<file path="config.mk">
export PLATFORM = asap7
export DESIGN_NAME = sensor_frame_writer
export DESIGN_NICKNAME = d
export VERILOG_FILES = /design/src/rtl/sensor_frame_writer_pkg.sv /design/src/rtl/sensor_frame_writer.sv
export SDC_FILE = /design/constraint.sdc
export NUM_CORES = 1
export LEC_CHECK = 0
export BUFFER_PORTS_ARGS = -buffer_cell BUFx2_ASAP7_75t_R
export CAP_MARGIN = 20
export CORE_ASPECT_RATIO = 2
export CORE_MARGIN = 1
export CORE_UTILIZATION = 40
export CORNER = TC
export DETAILED_ROUTE_END_ITERATION = 10
export GPL_TIMING_DRIVEN = 0
export PLACE_DENSITY = 0.58
export SYNTH_ARGS = -nofsm -noshare
export SYNTH_HDL_FRONTEND = slang
export SYNTH_SLANG_ARGS = --single-unit
export TNS_END_PERCENT = 10
</file>
<file path="constraint.sdc">
# times in ps, capacitances in fF
create_clock -name clk -period 330 [get_ports clk]
set_input_delay 16.5 -clock clk [delete_from_list [all_inputs] [get_ports clk]]
set_output_delay 16.5 -clock clk [all_outputs]
set_load 0.5 [all_outputs]
</file>
<file path="src/rtl/sensor_frame_writer_pkg.sv">
// -----------------------------------------------------------------------------
// sensor_frame_writer_pkg
// Constants and types shared by the frame writer and the detector side that
// parses the byte stream.
//   fw_state_e         : frame writer FSM states
//   FW_SYNC_BYTE       : default first byte of every frame
//   FW_FRAME_OVERHEAD  : bytes per frame besides the sample (sync, seq, csum)
// -----------------------------------------------------------------------------
package sensor_frame_writer_pkg;

    typedef enum logic [2:0] {
        ST_IDLE = 3'd0,
        ST_SYNC = 3'd1,
        ST_SEQ  = 3'd2,
        ST_DATA = 3'd3,
        ST_CSUM = 3'd4
    } fw_state_e;

    localparam logic [7:0] FW_SYNC_BYTE      = 8'hA5;
    localparam int         FW_FRAME_OVERHEAD = 3;

endpackage

</file>
<file path="src/rtl/sensor_frame_writer.sv">
// -----------------------------------------------------------------------------
// sensor_frame_writer
// Takes one SAMPLE_W-bit sample through a valid/ready handshake and writes it
// as a framed byte sequence into a byte FIFO:
//   SYNC_BYTE, seq, sample bytes MSB first, csum (XOR of seq and sample bytes)
//
// Handshake: a sample transfers on a rising edge where sample_valid and
// sample_ready are both 1. sample_ready is 1 only while IDLE; the source must
// hold sample_data stable while sample_valid is 1 and sample_ready is 0.
// On the FIFO side a byte transfers on every edge where fifo_wr_en is 1;
// fifo_wr_en is ~fifo_full in every frame state, and the presented byte does
// not change until it has been written.
//
// Ports:
//   clk, reset        clock; asynchronous active-low reset
//   sample_data       sample to frame
//   sample_valid      sample_data is valid
//   sample_ready      block can accept a sample this cycle
//   fifo_full         downstream FIFO cannot accept a write
//   fifo_wr_en        FIFO write strobe
//   fifo_wr_data      byte to write
//   frame_count       completed frames, wraps 65535 -> 0
//   dbg_state_o       current FSM state, for observation only
// -----------------------------------------------------------------------------
module sensor_frame_writer
    import sensor_frame_writer_pkg::*;
#(
    parameter int         SAMPLE_W  = 16,
    parameter logic [7:0] SYNC_BYTE = FW_SYNC_BYTE
) (
    input  logic                clk,
    input  logic                reset,
    input  logic [SAMPLE_W-1:0] sample_data,
    input  logic                sample_valid,
    output logic                sample_ready,
    input  logic                fifo_full,
    output logic                fifo_wr_en,
    output logic [7:0]          fifo_wr_data,
    output logic [15:0]         frame_count,
    output fw_state_e           dbg_state_o
);

    localparam int NB    = SAMPLE_W / 8;
    // Keep the index at least one bit wide so NB = 1 still elaborates.
    localparam int IDX_W = (NB > 1) ? $clog2(NB) : 1;

    fw_state_e           state_q, state_d;
    logic [SAMPLE_W-1:0] sample_q, sample_d;
    logic [7:0]          seq_q, seq_d;
    logic [7:0]          csum_q, csum_d;
    logic [IDX_W-1:0]    idx_q, idx_d;
    logic [15:0]         frame_count_q, frame_count_d;

    logic [IDX_W-1:0]    byte_sel;
    logic [7:0]          data_byte;
    logic                last_byte;

    always_ff @(posedge clk or negedge reset) begin
        if (!reset) begin
            state_q       <= ST_IDLE;
            sample_q      <= '0;
            seq_q         <= '0;
            csum_q        <= '0;
            idx_q         <= '0;
            frame_count_q <= '0;
        end else begin
            state_q       <= state_d;
            sample_q      <= sample_d;
            seq_q         <= seq_d;
            csum_q        <= csum_d;
            idx_q         <= idx_d;
            frame_count_q <= frame_count_d;
        end
    end

    // idx counts bytes already sent; the byte on the wire is NB-1-idx so the
    // most significant byte leaves first.
    assign byte_sel  = IDX_W'(NB - 1) - idx_q;
    assign last_byte = (idx_q == IDX_W'(NB - 1));

    always_comb begin
        data_byte = '0;
        for (int b = 0; b < NB; b++) begin
            if (byte_sel == IDX_W'(b)) begin
                data_byte = sample_q[8*b +: 8];
            end
        end
    end

    always_comb begin
        state_d       = state_q;
        sample_d      = sample_q;
        seq_d         = seq_q;
        csum_d        = csum_q;
        idx_d         = idx_q;
        frame_count_d = frame_count_q;
        sample_ready  = 1'b0;
        fifo_wr_en    = 1'b0;
        fifo_wr_data  = 8'h00;

        case (state_q)
            ST_IDLE: begin
                sample_ready = 1'b1;
                if (sample_valid) begin
                    sample_d = sample_data;
                    csum_d   = 8'h00;
                    idx_d    = '0;
                    state_d  = ST_SYNC;
                end
            end
            ST_SYNC: begin
                fifo_wr_en   = ~fifo_full;
                fifo_wr_data = SYNC_BYTE;
                if (!fifo_full) begin
                    state_d = ST_SEQ;
                end
            end
            ST_SEQ: begin
                fifo_wr_en   = ~fifo_full;
                fifo_wr_data = seq_q;
                if (!fifo_full) begin
                    csum_d  = csum_q ^ seq_q;
                    state_d = ST_DATA;
                end
            end
            ST_DATA: begin
                fifo_wr_en   = ~fifo_full;
                fifo_wr_data = data_byte;
                if (!fifo_full) begin
                    csum_d = csum_q ^ data_byte;
                    idx_d  = idx_q + 1'b1;
                    if (last_byte) begin
                        state_d = ST_CSUM;
                    end
                end
            end
            ST_CSUM: begin
                fifo_wr_en   = ~fifo_full;
                fifo_wr_data = csum_q;
                if (!fifo_full) begin
                    seq_d         = seq_q + 8'd1;
                    frame_count_d = frame_count_q + 16'd1;
                    state_d       = ST_IDLE;
                end
            end
            default: begin
                state_d = ST_IDLE;
            end
        endcase
    end

    assign frame_count = frame_count_q;
    assign dbg_state_o = state_q;

endmodule

</file>
# ---- Word-level counts from Yosys, hierarchy flattened
# Index checks and enable logic that the tools add are counted.
dict set report op_classes {
  n_addsub 4
  n_eq_ne 10
  mux 18
  bitwise_logic 3
  reduce_logical 9
}
# operator n
set ops {}
lappend ops {{$mux W8} 4}
lappend ops {{$pmux W8 S4} 1}
lappend ops {{$pmux W8 S3} 1}
lappend ops {{$mux W3} 6}
lappend ops {{$add A16 B1 Y16 const B} 1}
lappend ops {{$xor A8 B8 Y8} 2}
lappend ops {{$pmux W3 S5} 1}
lappend ops {{$ne A2 B2 Y1 const B} 6}
lappend ops {{$add A8 B1 Y8 const B} 1}
lappend ops {{$eq A3 B2 Y1 const B} 2}
lappend ops {{$reduce_and A6 Y1} 1}
lappend ops {{$mux W1} 4}
lappend ops {{$reduce_and A2 Y1} 2}
lappend ops {{$reduce_and A4 Y1} 1}
lappend ops {{$reduce_or A4 Y1} 1}
lappend ops {{$eq A3 B1 Y1 const B} 1}
lappend ops {{$eq A3 B3 Y1 const B} 1}
lappend ops {{$logic_not A3 Y1} 1}
lappend ops {{$reduce_and A3 Y1} 1}
lappend ops {{$reduce_bool A3 Y1} 1}
lappend ops {{$pmux W1 S2} 1}
lappend ops {{$reduce_bool A2 Y1} 1}
lappend ops {{$add A1 B1 Y1 const B} 1}
lappend ops {{$not A1 Y1} 1}
lappend ops {{$sub A1 B1 Y1 const A} 1}
dict set report word_totals {
  reg_bits 52
  input_bits 20
  out_inout_bits 29
  word_cells 50
}

# ---- Logic depth before layout (Yosys ltp)
# Gate-level depths: netlist of the first run.
dict set report logic_depth {
  word_depth 5
  depth_mapped 6
  depth_no_buf 4
}

# ---- Worst setup path before layout of the first run
# No wires, ideal clock.
dict set report synth_path {
  kind {flip-flop to flip-flop}
  startpoint {register seq_q[0]}
  endpoint {register seq_q[7]}
  arrival_time_ps 247.3
  t_required_ps 311.1
  slack_ps 63.8
  path_stages_with_launch 6
  path_buffers 1
  cell_sequence {DFFASRHQNx1 -> BUFx6f -> OR3x1 -> OR4x2 -> OR5x1 -> XOR2x2}
}
dict set report synth_via {
  elab_chain_len 1
}
# item line_no
set synth_lines {}
lappend synth_lines {{start, declared} sensor_frame_writer.sv:49} ;# logic [7:0] seq_q, seq_d;
lappend synth_lines {{start signal, assigned} sensor_frame_writer.sv:69} ;# seq_q <= seq_d;
lappend synth_lines {{$add A8 B1 Y8} sensor_frame_writer.sv:141} ;# seq_d = seq_q + 8'd1;
# No other way between the ends.
# A chain may end at the register's enable or synchronous reset.

# ---- Worst setup path after layout of the first run
dict set report layout_path {
  startpoint {register state_q[0], in the netlist dbg_state_o[0]}
  endpoint {output port fifo_wr_data[3]}
}
dict set report layout_via {
  elab_chain_len 2
  word_cells_on_any_way 5
  cone_classes {4 x eq/ne; 1 x mux}
}
# item line_no
set layout_lines {}
lappend layout_lines {{start, declared} sensor_frame_writer.sv:47} ;# fw_state_e state_q, state_d;
lappend layout_lines {{start signal, assigned} sensor_frame_writer.sv:67} ;# state_q <= state_d;
lappend layout_lines {{$eq A3 B3 Y1 (tied with other cells)} sensor_frame_writer.sv:101} ;# case (state_q)
lappend layout_lines {{$pmux W8 S4 (*)} sensor_frame_writer.sv:101}
lappend layout_lines {{end, declared} sensor_frame_writer.sv:38} ;# output logic [7:0] fifo_wr_data,
# Every way passes the cells marked *; elsewhere a longest branch is shown, timed or not.

==> impl_summary.md, run 1 <==
Min path
The worst hold path class is in2async.

CTS
The number of buffers created by CTS is 5. In this run the clock root is driven by a BUFx4. The TritonCTS clock tree is built.

The clock-pin slew of the registers on the worst-case setup and hold paths is 30 ps. The number of H-tree levels is 2. The maximum clock insertion buffer count is 2. Counting every sink on the clock net gives 52. The clock network latency to the later pin of the worst-skew pair is 59 ps.

Die
Measured along the y axis, the die boundary spans 17.2 um. Pin placement for this block handled 49 I/O pins. The die is 9.59 um wide.

The number of rows in the core area is 55. The die area is 165 um2. In this run the standard cell core region covers 112 um2. The initial utilization of the core area, before any placement, comes to 0.410.

Synthesis
In this run, synthesis produced a sequential element count of 52. The number of warnings issued by yosys is 1. The number of different library cells used by synthesis comes to 36. After synthesis, the share of flip-flops with an asynchronous set or reset is 1.00.

Of the synthesized area, sequential elements account for 0.428. The netlist area before placement is 46.1 um2. The compound-gate portion of the synthesized area was 0.266. In the synthesized netlist, the number of instances is 303. Of the total synthesized cell area, the portion taken by AND, OR, NAND and NOR gates is 0.171.

The average size of a mapped cell is 0.152 um2. The most common flop cell mapped by yosys is DFFASRHQNx1. Of the total synthesized cell area, the portion taken by XOR and XNOR cells is 0.0668.

After synthesis, the largest family of logic cells by area is compound AO/OA/AOI/OAI gates. The adder and majority gate portion of the synthesized area is 0.

Route
The amount of wire on M4 after detailed routing is 55 um. After detailed routing, the wire length on M2 is 324 um. The count of nets left with antenna violations once routing finished came out at 0. The final routed wire length divided by cell count is 1.88 um. The number of detailed-route iterations in the first pass is 4.

The first routing iteration left 67 violations. The detailed router placed 3316 vias in this run. The number of remaining DRC errors is 0.

The routed length on M3 is 623 um. After detailed routing, the total wire length is 1040 um. The vias per cell is 5.99.

Global routing
M3 is the most crowded layer. Summed over all layers, the global routing overflow is 0. Across every metal layer, demand over resource in global routing totals 0.0796. The global-route track usage on M2 is 0.140. The routing usage on M4 is 0.0171. Entering global routing, the biggest net connects 53 pins.

The first-pass GRT wire length is 1640 um. The M3 layer usage reported by global route is 0.195. The number of global-route vias before repair is 3363.

Timing
The highest achievable clock rate is 3090 MHz. The worst slew margin relative to its limit is 0.278. The number of setup violations in the final report is 0. Setup repair after global routing could not meet its margin everywhere.

The count of final hold-check violations is 0. Setup slack on the critical path of the routed design comes to 6.81 ps. The number of max-slew violations in the final report is 0. For the final database, setup skew stands at 4.12 ps. The period utilization is 0.979. Hold is met by 0.611 ps.

Subtracting the final worst setup slack from the clock period gives 323 ps. The transition at the pin with the smallest max-transition slack is 231 ps.

Power
The part of the total power dissipated in sequential elements is 0.323. Summed over all nets, the switching power comes to 403 uW. VDD sags by at most 3240 uV. The switching power share of the total is 0.402. The combinational fraction of design power is 0.573. Power spread over the standard cell area amounts to 17100 nW/um2. Power comes to 1.00 mW.

Internal power comes to 598 uW. The analysis attributes to cell leakage a power of 36.2 nW. The share of total power dissipated in the clock network is 0.104.

Setup path
The worst setup path is captured at an output pin. The largest fanout of any net on the critical path is 9. The beginning of the critical path is dbg_state_o[0].

The data arrival time of the critical path is 307 ps. The worst setup path is of the reg2out kind. STA classifies the critical path startpoint as a flop.

STA puts the critical path data required time at 314 ps. In this run the critical register-to-register path is launched from seq_q[1].

Run
Max-cap violations in this run came to 0.

Final layout
For this run, the post-layout net count is 463. Once layout is done, the placed cells without fillers occupy 58.5 um2. In the final layout, the share of cells above drive strength 1 is 0.394. The layout overhead on the synthesized area is 27.0%.

At the end of the flow the core is filled with cells to 0.521. The number of antenna cells inserted is 0.

Place
The HPWL after detailed placement is 797 um. The final weighted congestion in routability-driven placement is 0.557. In this run the tool buffered the top-level ports with 48 buffer cells. The pre-CTS worst setup slack is 46.8 ps. Once placement finished, the instance area stood at 55.0 um2.

Run status
The run finished with clean final reports.
==> placed cells by master, fill, tap and decap left out, types with 8 or more instances in the layout <==
master,count
AO21x1,38
BUFx2,91
AND2x2,15
NOR2x1,19
OAI21x1,11
OR3x1,10
INVx1,30
OR4x1,14
XNOR2x2,13
OA31x2,8
AOI211x1,8
AND3x1,10
TIEHIx1,52
DFFASRHQNx1,52
==> synth_stat cells, types with 3 or more instances <==
cell type,count,area share
AO221x1,5,0.016
NOR2x1,19,0.036
DFFASRHQNx1,52,0.43
XOR2x2,4,0.014
NAND2x1,7,0.013
OR3x1,10,0.019
INVx1,31,0.029
OA31x2,8,0.038
OA211x2,4,0.010
OR2x2,3,0.0057
BUFx2,12,0.019
AND2x2,15,0.028
AO31x2,4,0.020
OA22x2,3,0.0095
OAI21x1,11,0.028
AOI211x1,8,0.030
OAI22x1,7,0.022
AND3x1,11,0.021
AO21x1,38,0.072
OA21x2,3,0.0066
XNOR2x2,13,0.045
OR4x1,14,0.031
BUFx3,3,0.0057
==> logic make-up after synthesis <==
group                  after synthesis
AO/OA/AOI/OAI                       95
XOR/XNOR                            19
buffers and inverters               51
flip-flops                          52
other                                1
AND/OR/NAND/NOR                     85
==> power by group through the flow <==
stage                     Combinational (mW)  Clock, mW  Sequential, mW
after global routing                   0.601      0.111           0.327
after CTS                              0.572      0.107           0.323
after floorplan                        0.449          0           0.322
final                                  0.574      0.104           0.323
after global placement                 0.554          0           0.331
after detailed placement               0.557          0           0.331
==> layer usage <==
| layer | share of wire | vias up |
|---|---|---|
| M1 | - | 1281 |
| M2 | 0.31 | 1854 |
| M3 | 0.60 | 149 |
| M4 | 0.053 | 32 |
| M5 | 0.035 | 0 |
| M6 | 0 | 0 |
| M7 | 0 | - |
==> worst max-delay path: stages, from the launching register on <==
cell         delay [ps]
DFFASRHQNx1          64
BUFx6f               26
NAND2x2              26
OR2x2                48
OAI22x1              27
AO21x1               28
BUFx2                19
==> what timing repair did <==
action	in CTS	in global routing
endpoints found under the setup margin	8	6
setup buffers	2	0
hold buffers	33	0
resized for setup	2	3
endpoints found under the hold margin	17	0
cloned	0	0
==> final cells by class <==
cell class / instances / area (um2)
Fill cell: 674 / 53.8
Multi-Input combinational cell: 199 / 23.3
Clock inverter: 1 / 0.0729
Tie cell: 52 / 2.27
Sequential cell: 52 / 19.7
Timing Repair Buffer: 83 / 6.08
Clock buffer: 7 / 0.787
Buffer: 18 / 1.68
Tap cell: 110 / 3.21
Inverter: 32 / 1.43
==> metrics by stage <==
| step | TNS, ps | cells |
|---|---|---|
| after floorplan | 0 | 354 |
| after global placement | 0 | 512 |
| after detailed placement | 0 | 512 |
| after CTS | 0 | 554 |
| after global routing | -1.88 | 554 |
| final | 0 | 554 |
==> state kept, by name, summed over array words and instances, names as in the netlist <==
name / flops
csum_q: 8
dbg_state_o: 3
frame_count: 16
idx_q: 1
sample_q: 16
seq_q: 8
==> final timing paths <==
check                                  end  slack, ps  cells past startpoint
setup / recovery           fifo_wr_data[3]          7                      6
min in group clk               sample_q[5]          7                      4
hold / removal                   csum_q[5]        0.6                      1
max in group asynchronous   frame_count[3]        285                      1
hold reg to reg                  csum_q[6]         71                      1
setup reg to reg                  seq_q[7]         43                      4
No activity file was read; power rests on OpenSTA's default activity.
==> run 2, diff against run 1 <==
Settings changed: ABC_AREA set to 1, PLACE_DENSITY 0.58 to 0.57.
==> impl_summary.md, run 2 <==
Run status
The flow ran to the end, but the final reports show violations. The final reports fail on negative hold slack.

Final layout
The repair_antennas step left the layout with diodes totalling 0. The post-layout net count is 517. Counting the fill cells in the layout gives 678. The layout overhead on the synthesized area is 24.6%. The most common library cell in the layout ignoring fill and taps is BUFx2. Leaving out fill and tap cells, the most frequent cells in the layout are BUFx2 (78), INVx1 (60), DFFASRHQNx1 (52), TIEHIx1 (52), NOR2x1 (46). The area of the multi-input gates is 24.6 um2. The fraction of final layout cells sized beyond drive strength 1 is 0.266. The sequential cell area is 19.7 um2.

Synthesis
The number of warnings issued by yosys is 1. Of the total synthesized cell area, the portion taken by AND, OR, NAND and NOR gates is 0.226. Of the total synthesized cell area, the portion taken by full adders, half adders and majority gates is 0. Ranked by instance count, the synthesized netlist is headed by INVx1 (61), DFFASRHQNx1 (52), NOR2x1 (46). The count of unique library cells instantiated by Yosys is 29. A synthesized cell averages 0.132 um2. The most common flop cell mapped by yosys is DFFASRHQNx1. The gate count after technology mapping is 366.

The netlist area before placement is 48.4 um2. Of the total synthesized cell area, the portion taken by XOR and XNOR cells is 0.0497. The share of flip-flops with an asynchronous set or reset after synthesis is 1.00. The compound-gate portion of the synthesized area is 0.228. The library cell with the highest instance count after synthesis is INVx1. Ranked by total cell area, the synthesized netlist is headed by DFFASRHQNx1 (41%), NOR2x1 (8.3%), AO21x1 (6.9%). The biggest area contributor in the post-synthesis netlist is DFFASRHQNx1. Of the post-synthesis cell area, the dominant cell type holds 0.407. The dominant combinational cell family by area after synthesis is compound AO/OA/AOI/OAI gates. The fraction of the yosys area taken by sequential cells is 0.407. After synthesis the netlist holds a flip-flop and latch count of 52.

CTS
The clock passes through at most 2 buffers. The number of H-tree levels is 2. In this run the clock root is driven by a BUFx4. The number of buffers created by CTS is 5. For the worst-skew pair, the clock arrives at the later sink with an insertion delay of 58 ps. Counting every sink on the clock net gives 52.

The clock-pin slew of the registers on the worst-case setup and hold paths is 28 ps. TritonCTS built the clock tree.

Setup path
The largest single stage delay on the critical path is 62 ps. The data required time of the worst path is 314 ps. The number of buffers and inverters on the critical path is 5.

The critical path crosses 8 cells after its start point. The worst setup path is launched from a flop. The worst setup path category is reg2out. The signal on the critical path passes through BUFx6f, INVx2, AND3x1, BUFx4f, NAND2x1, INVx1, OR3x1, BUFx2. On the critical path, the stage with the largest delay is an instance of DFFASRHQNx1. The data arrival time of the critical path is 303 ps. STA classifies the critical path endpoint as an output pin. The largest delay contributor family on the critical path is buffers and inverters. For the worst flop-to-flop path, the logic depth is 8.

The largest fanout of any net on the critical path is 10.

Power
For this design the static power due to leakage is 40.8 nW. Power spread over the standard cell area amounts to 17200 nW/um2. Summing internal, switching and leakage power gives 1.04 mW.

IR analysis of the VDD net gives a maximum drop of 3600 uV.

Route
The count of nets left with antenna violations once routing finished came out at 0. The final routed wire length divided by cell count is 1.70 um. The violation count after the first detailed-routing iteration is 72. The number of detailed-route iterations in the first pass is 4. Using the TritonRoute via totals, the vias-per-cell ratio works out to 5.54.

The number of vias in the routed layout is 3379. In the routed design, unresolved DRC markers number 0. Wires add up to 1040 um.

Timing
The setup total negative slack is 0 ps. For the pin with the worst max-slew slack, the measured transition is 240 ps. Subtracting the final worst setup slack from the clock period gives 320 ps. The count of final hold-check violations was 4. Dividing the final minimum period by the clock period gives 0.968. The number of setup violations in the final report is 0.

The worst slew margin relative to its limit is 0.250. Derived from the worst setup path, the maximum achievable clock frequency is 3130 MHz. Across all hold checks on the routed design, the worst slack comes to -2.84 ps. The largest clock skew in the final design is 3.59 ps. The number of max-slew violations in the final report came to 0. Setup repair after global routing could not meet its margin everywhere.

Die
For this configuration, the core starts out at a cell density of 0.407. The floorplan die width is 9.78 um. The die area is 172 um2. The placeable core region is 119 um2. The number of top-level design ports is 49. The die is 17.6 um tall.

Row generation in the floorplan step produced 57 rows.

Min path
The worst hold path class is in2async.

Place
Port buffering added 46 buffers. The final HPWL from detailed placement is 825 um. Routability-driven placement finished with a final weighted congestion of 0.527.

Global routing
Entering global routing, the biggest net connects 53 pins. The first-pass GRT wire length is 1660 um. The sum of overflow across all layers after global routing is 0. In the global route stage, overall resource usage came out at 0.0769. The number of global-route vias before repair was 3485.

Run
The max-capacitance violation count is 0.
run 2: changes by cell type after synthesis, sizes merged, moves of 6 or more:
cell,change
AND2,-8
OA31,-8
XOR2,+11
OR4,-16
AOI21,+21
INV,+33
XNOR2,-15
NOR2,+28
OAI21,+11
OAI22,-7
NAND2,+29
OR3,-6
run 2: what timing repair did:
| item | 4_1_cts | 5_1_grt |
|---|---|---|
| setup endpoints to repair | 8 | 8 |
| setup buffers | 1 | 0 |
| gates cloned | 0 | 0 |
| endpoints found under the hold margin | 16 | 3 |
| gates resized for setup | 3 | 9 |
| hold buffers | 24 | 3 |
run 2: final cells by class:
class	instances	area share
timing repair buffer	74	0.0906
tap	114	0.0551
multi-input combinational	233	0.407
tie	52	0.0377
clock inverter	1	0.00121
inverter	65	0.0490
sequential	52	0.327
clock buffer	5	0.00846
buffer	14	0.0244
run 2: where the power goes:
| group | leakage [nW] | total (mW) | switching, mW | internal [mW] |
|---|---|---|---|---|
| clock network | 0.674 | 0.0859 | 0.0568 | 0.0291 |
| registers | 8.92 | 0.329 | 0.0562 | 0.273 |
| logic | 31.2 | 0.624 | 0.362 | 0.262 |
run 2: path summary, 6_finish.rpt:
kind | from | slack [ps] | to
min | reset | -3 | frame_count[5]
max in group asynchronous | reset | 283 | csum_q[3]
max reg2reg | frame_count[1] | 36 | frame_count[12]
min in group clk | sample_data[15] | 3 | sample_q[15]
max | dbg_state_o[0] | 10 | fifo_wr_data[7]
min reg2reg | frame_count[6] | 58 | frame_count[6]
run 2: worst reg2reg max path, stage by stage, from the launching register on:
cell	delay, ps
DFFASRHQNx1	72
NOR2x1	30
NAND2x1	32
INVx2	17
NAND3x1	39
NOR2x1	38
NAND2x1	26
INVx1	13
NOR2x1	12
run 2: per-stage QoR:
stage / std cells / instance area [um2] / util / hold WS, ps / setup slack, ps
global placement: 577 / 57.3 / 0.482 / 41.1 / 34.8
floorplan: 417 / 50.7 / - / -4.66 / 70.9
finish: 610 / 60.3 / 0.508 / -2.84 / 10.5
detailed placement: 577 / 57.3 / 0.482 / 41.3 / 30.9
CTS: 607 / 59.8 / 0.503 / 2.04 / 2.29
global route: 610 / 60.3 / 0.508 / 0.384 / -0.706
run 2: cell families after synthesis:
logic type / after synthesis
other: 1
buffers and inverters: 80
AND/OR/NAND/NOR: 118
XOR/XNOR: 15
flip-flops: 52
AO/OA/AOI/OAI: 100
run 2: metal layers:
layer / vias up / GRT usage / routed length (um) / share of wire
M4: 26 / 0.0161 / 40 / 0.039
M3: 97 / 0.204 / 651 / 0.63
M5: 0 / 0.0213 / 26 / 0.025
M2: 1888 / 0.123 / 318 / 0.31
M6: 0 / 0 / 0 / 0
M1: 1368 / - / - / -
M7: - / 0 / 0 / 0
==> run 3, diff against run 2 <==
Settings changed: RECOVER_POWER set to 100.
==> impl_summary.md, run 3 (synthesis results as in run 2) <==
Run status
The run finished, with violations left. The checks that failed: negative hold slack.

Power
The share of total power dissipated in combinational logic is 0.599. The internal portion of total power is 560 uW. The design draws 1.03 mW. Power spread over the standard cell area amounts to 17200 nW/um2.

The switching power share of the total is 0.458. The net switching power is 473 uW. The part of the total power dissipated in sequential elements is 0.318.

In this run the static leakage power is 40.2 nW. The worst-case IR drop observed on VDD is 3590 uV. The part of the total power dissipated in the clock network is 0.083.

Setup path
Data on the critical path is required at its endpoint by 314 ps. The largest fanout of any net on the critical path is 10. The data arrival time of the critical path is 304 ps.

The type of element capturing the critical path is an output pin. The most critical setup path has its startpoint at dbg_state_o[0]. The kind of start point of the critical path is a flop. The worst setup path is of the reg2out kind.

The worst register-to-register path begins at dbg_state_o[1].

Route
The number of vias in the routed layout is 3365. In the routed design, unresolved DRC markers number 0. The violation count after the first detailed-routing iteration is 69. The number of detailed-route iterations in the first pass is 4. The remaining antenna violation count after routing is 0. The vias per cell is 5.52. The final wirelength is 1030 um. After detailed routing, the average wire length per cell comes to 1.70 um.

Die
The number of top-level design ports is 49. The initial utilization of the core area, before any placement, comes to 0.407. The die area is 172 um2. The floorplan die width is 9.78 um.

The placeable core region is 119 um2. The die height is 17.6 um. After floorplanning, the core was divided into 57 placement rows.

Global routing
The global-route usage over all layers is 0.0769. The routing usage on M4 is 0.0161. In the global route stage, M3 resource usage came out at 0.204. The global-route track usage on M2 is 0.123.

For this run the aggregate overflow at the end of global routing stands at 0. The first global-routing pass estimated 1660 um of wire. The busiest metal layer after global routing is M3. The pin count of the biggest net entering global routing is 53. The number of global-route vias before repair is 3485.

Timing
The largest clock skew in the final design is 3.64 ps. The highest achievable clock rate is 3120 MHz. Subtracting the final worst setup slack from the clock period gives 320 ps. Headroom to the max-slew limit came out at 0.253. Setup repair after global routing could not meet its margin everywhere. The number of setup violations in the final report is 0. The number of max-slew violations in the final report was 0.

The count of final hold-check violations is 3. The transition at the pin with the smallest max-transition slack is 239 ps. The period utilization is 0.971. The setup total negative slack is 0 ps. Hold timing on the final database bottoms out at a slack of -1.99 ps.

Min path
The worst hold path class is in2async.

Final layout
The layout overhead on the synthesized area is 24.0%. The number of antenna cells inserted is 0. In the final layout, the multi-input gates occupy 24.4 um2. Leaving out fill and tap cells, the most frequent cell in the layout is BUFx2. For this run, the number of standard cells in the final layout without fillers is 610. The sequential cell area is 19.7 um2. The cell area after layout is 60.1 um2. The fraction of final layout cells sized beyond drive strength 1 is 0.258.

In the final design database the tool counted 517 nets. The total of fill cells in the finished design is 680. In the layout the commonest cells are BUFx2 (81), INVx1 (62), DFFASRHQNx1 (52), TIEHIx1 (52), NOR2x1 (47).

Place
The port buffer count is 46. After detailed placement, the design holds a cell count of 577. The congestion estimate from routability-driven global placement came to 0.527.

Once placement finished, the instance area stood at 57.3 um2. Detailed placement finished with a half-perimeter wire length of 825 um.

CTS
TritonCTS built the clock tree. The tree built by TritonCTS fans out to 52 sinks. The cell at the root of the clock tree is BUFx4. TritonCTS created 5 clock buffers.

The number of H-tree levels is 2. The clock-pin slew of the registers on the worst-case setup and hold paths is 28 ps. The maximum clock insertion buffer count is 2. The clock network latency to the later pin of the worst-skew pair is 58 ps.

Run
Max-cap violations in this run came to 0.
==> run 3: path summary, 6_finish.rpt <==
path	end	slack (ps)	cells after the start
min in group clk	sample_q[10]	4	4
worst min-delay path	frame_count[5]	-2	1
worst max register to register	csum_q[2]	14	8
worst min register to register	frame_count[6]	58	1
worst max-delay path	fifo_wr_data[7]	10	8
max in group asynchronous	csum_q[2]	284	1
==> run 3: what timing repair did <==
action	in CTS	in global routing
gates resized for setup	3	9
setup buffers	1	0
pin swaps	0	0
hold buffers	24	3
endpoints found under the setup margin	8	8
hold endpoints to repair	16	3
==> run 3: worst max-delay path, cell delays in order, from the launching register on <==
cell and delay [ps]:
DFFASRHQNx1 62, BUFx6f 24, INVx2 15, AND3x1 23
BUFx4f 31, NAND2x1 24, INVx1 11, OR3x1 31
BUFx2 21
==> run 3: layout make-up <==
cell class	count	share of cell area
multi-input combinational	233	0.407
sequential	52	0.328
timing repair buffer	74	0.0910
tap	114	0.0554
inverter	65	0.0486
tie	52	0.0379
buffer	14	0.0223
clock buffer	5	0.00850
clock inverter	1	0.00121
==> run 3: power by group through the flow <==
stage	Combinational (mW)	Clock [mW]	Sequential [mW]
final	0.619	0.0857	0.329
after global routing	0.655	0.0933	0.334
after CTS	0.619	0.0883	0.330
after detailed placement	0.607	0	0.337
after global placement	0.600	0	0.336
after floorplan	0.489	0	0.330
==> run 3: routing by layer <==
metal	vias to the layer above	wire, um
M1	1368	-
M2	1873	317
M3	98	648
M4	26	41
M5	0	26
M6	0	0
M7	-	0
==> run 3: through the flow <==
step,setup slack (ps),hold slack [ps],utilization
3_3_place_gp,34.8,41.1,0.482
5_1_grt,-0.706,0.407,0.505
3_5_place_dp,30.9,41.3,0.482
4_1_cts,2.29,2.04,0.503
6_report,9.73,-1.99,0.505
2_1_floorplan,70.9,-4.66,-
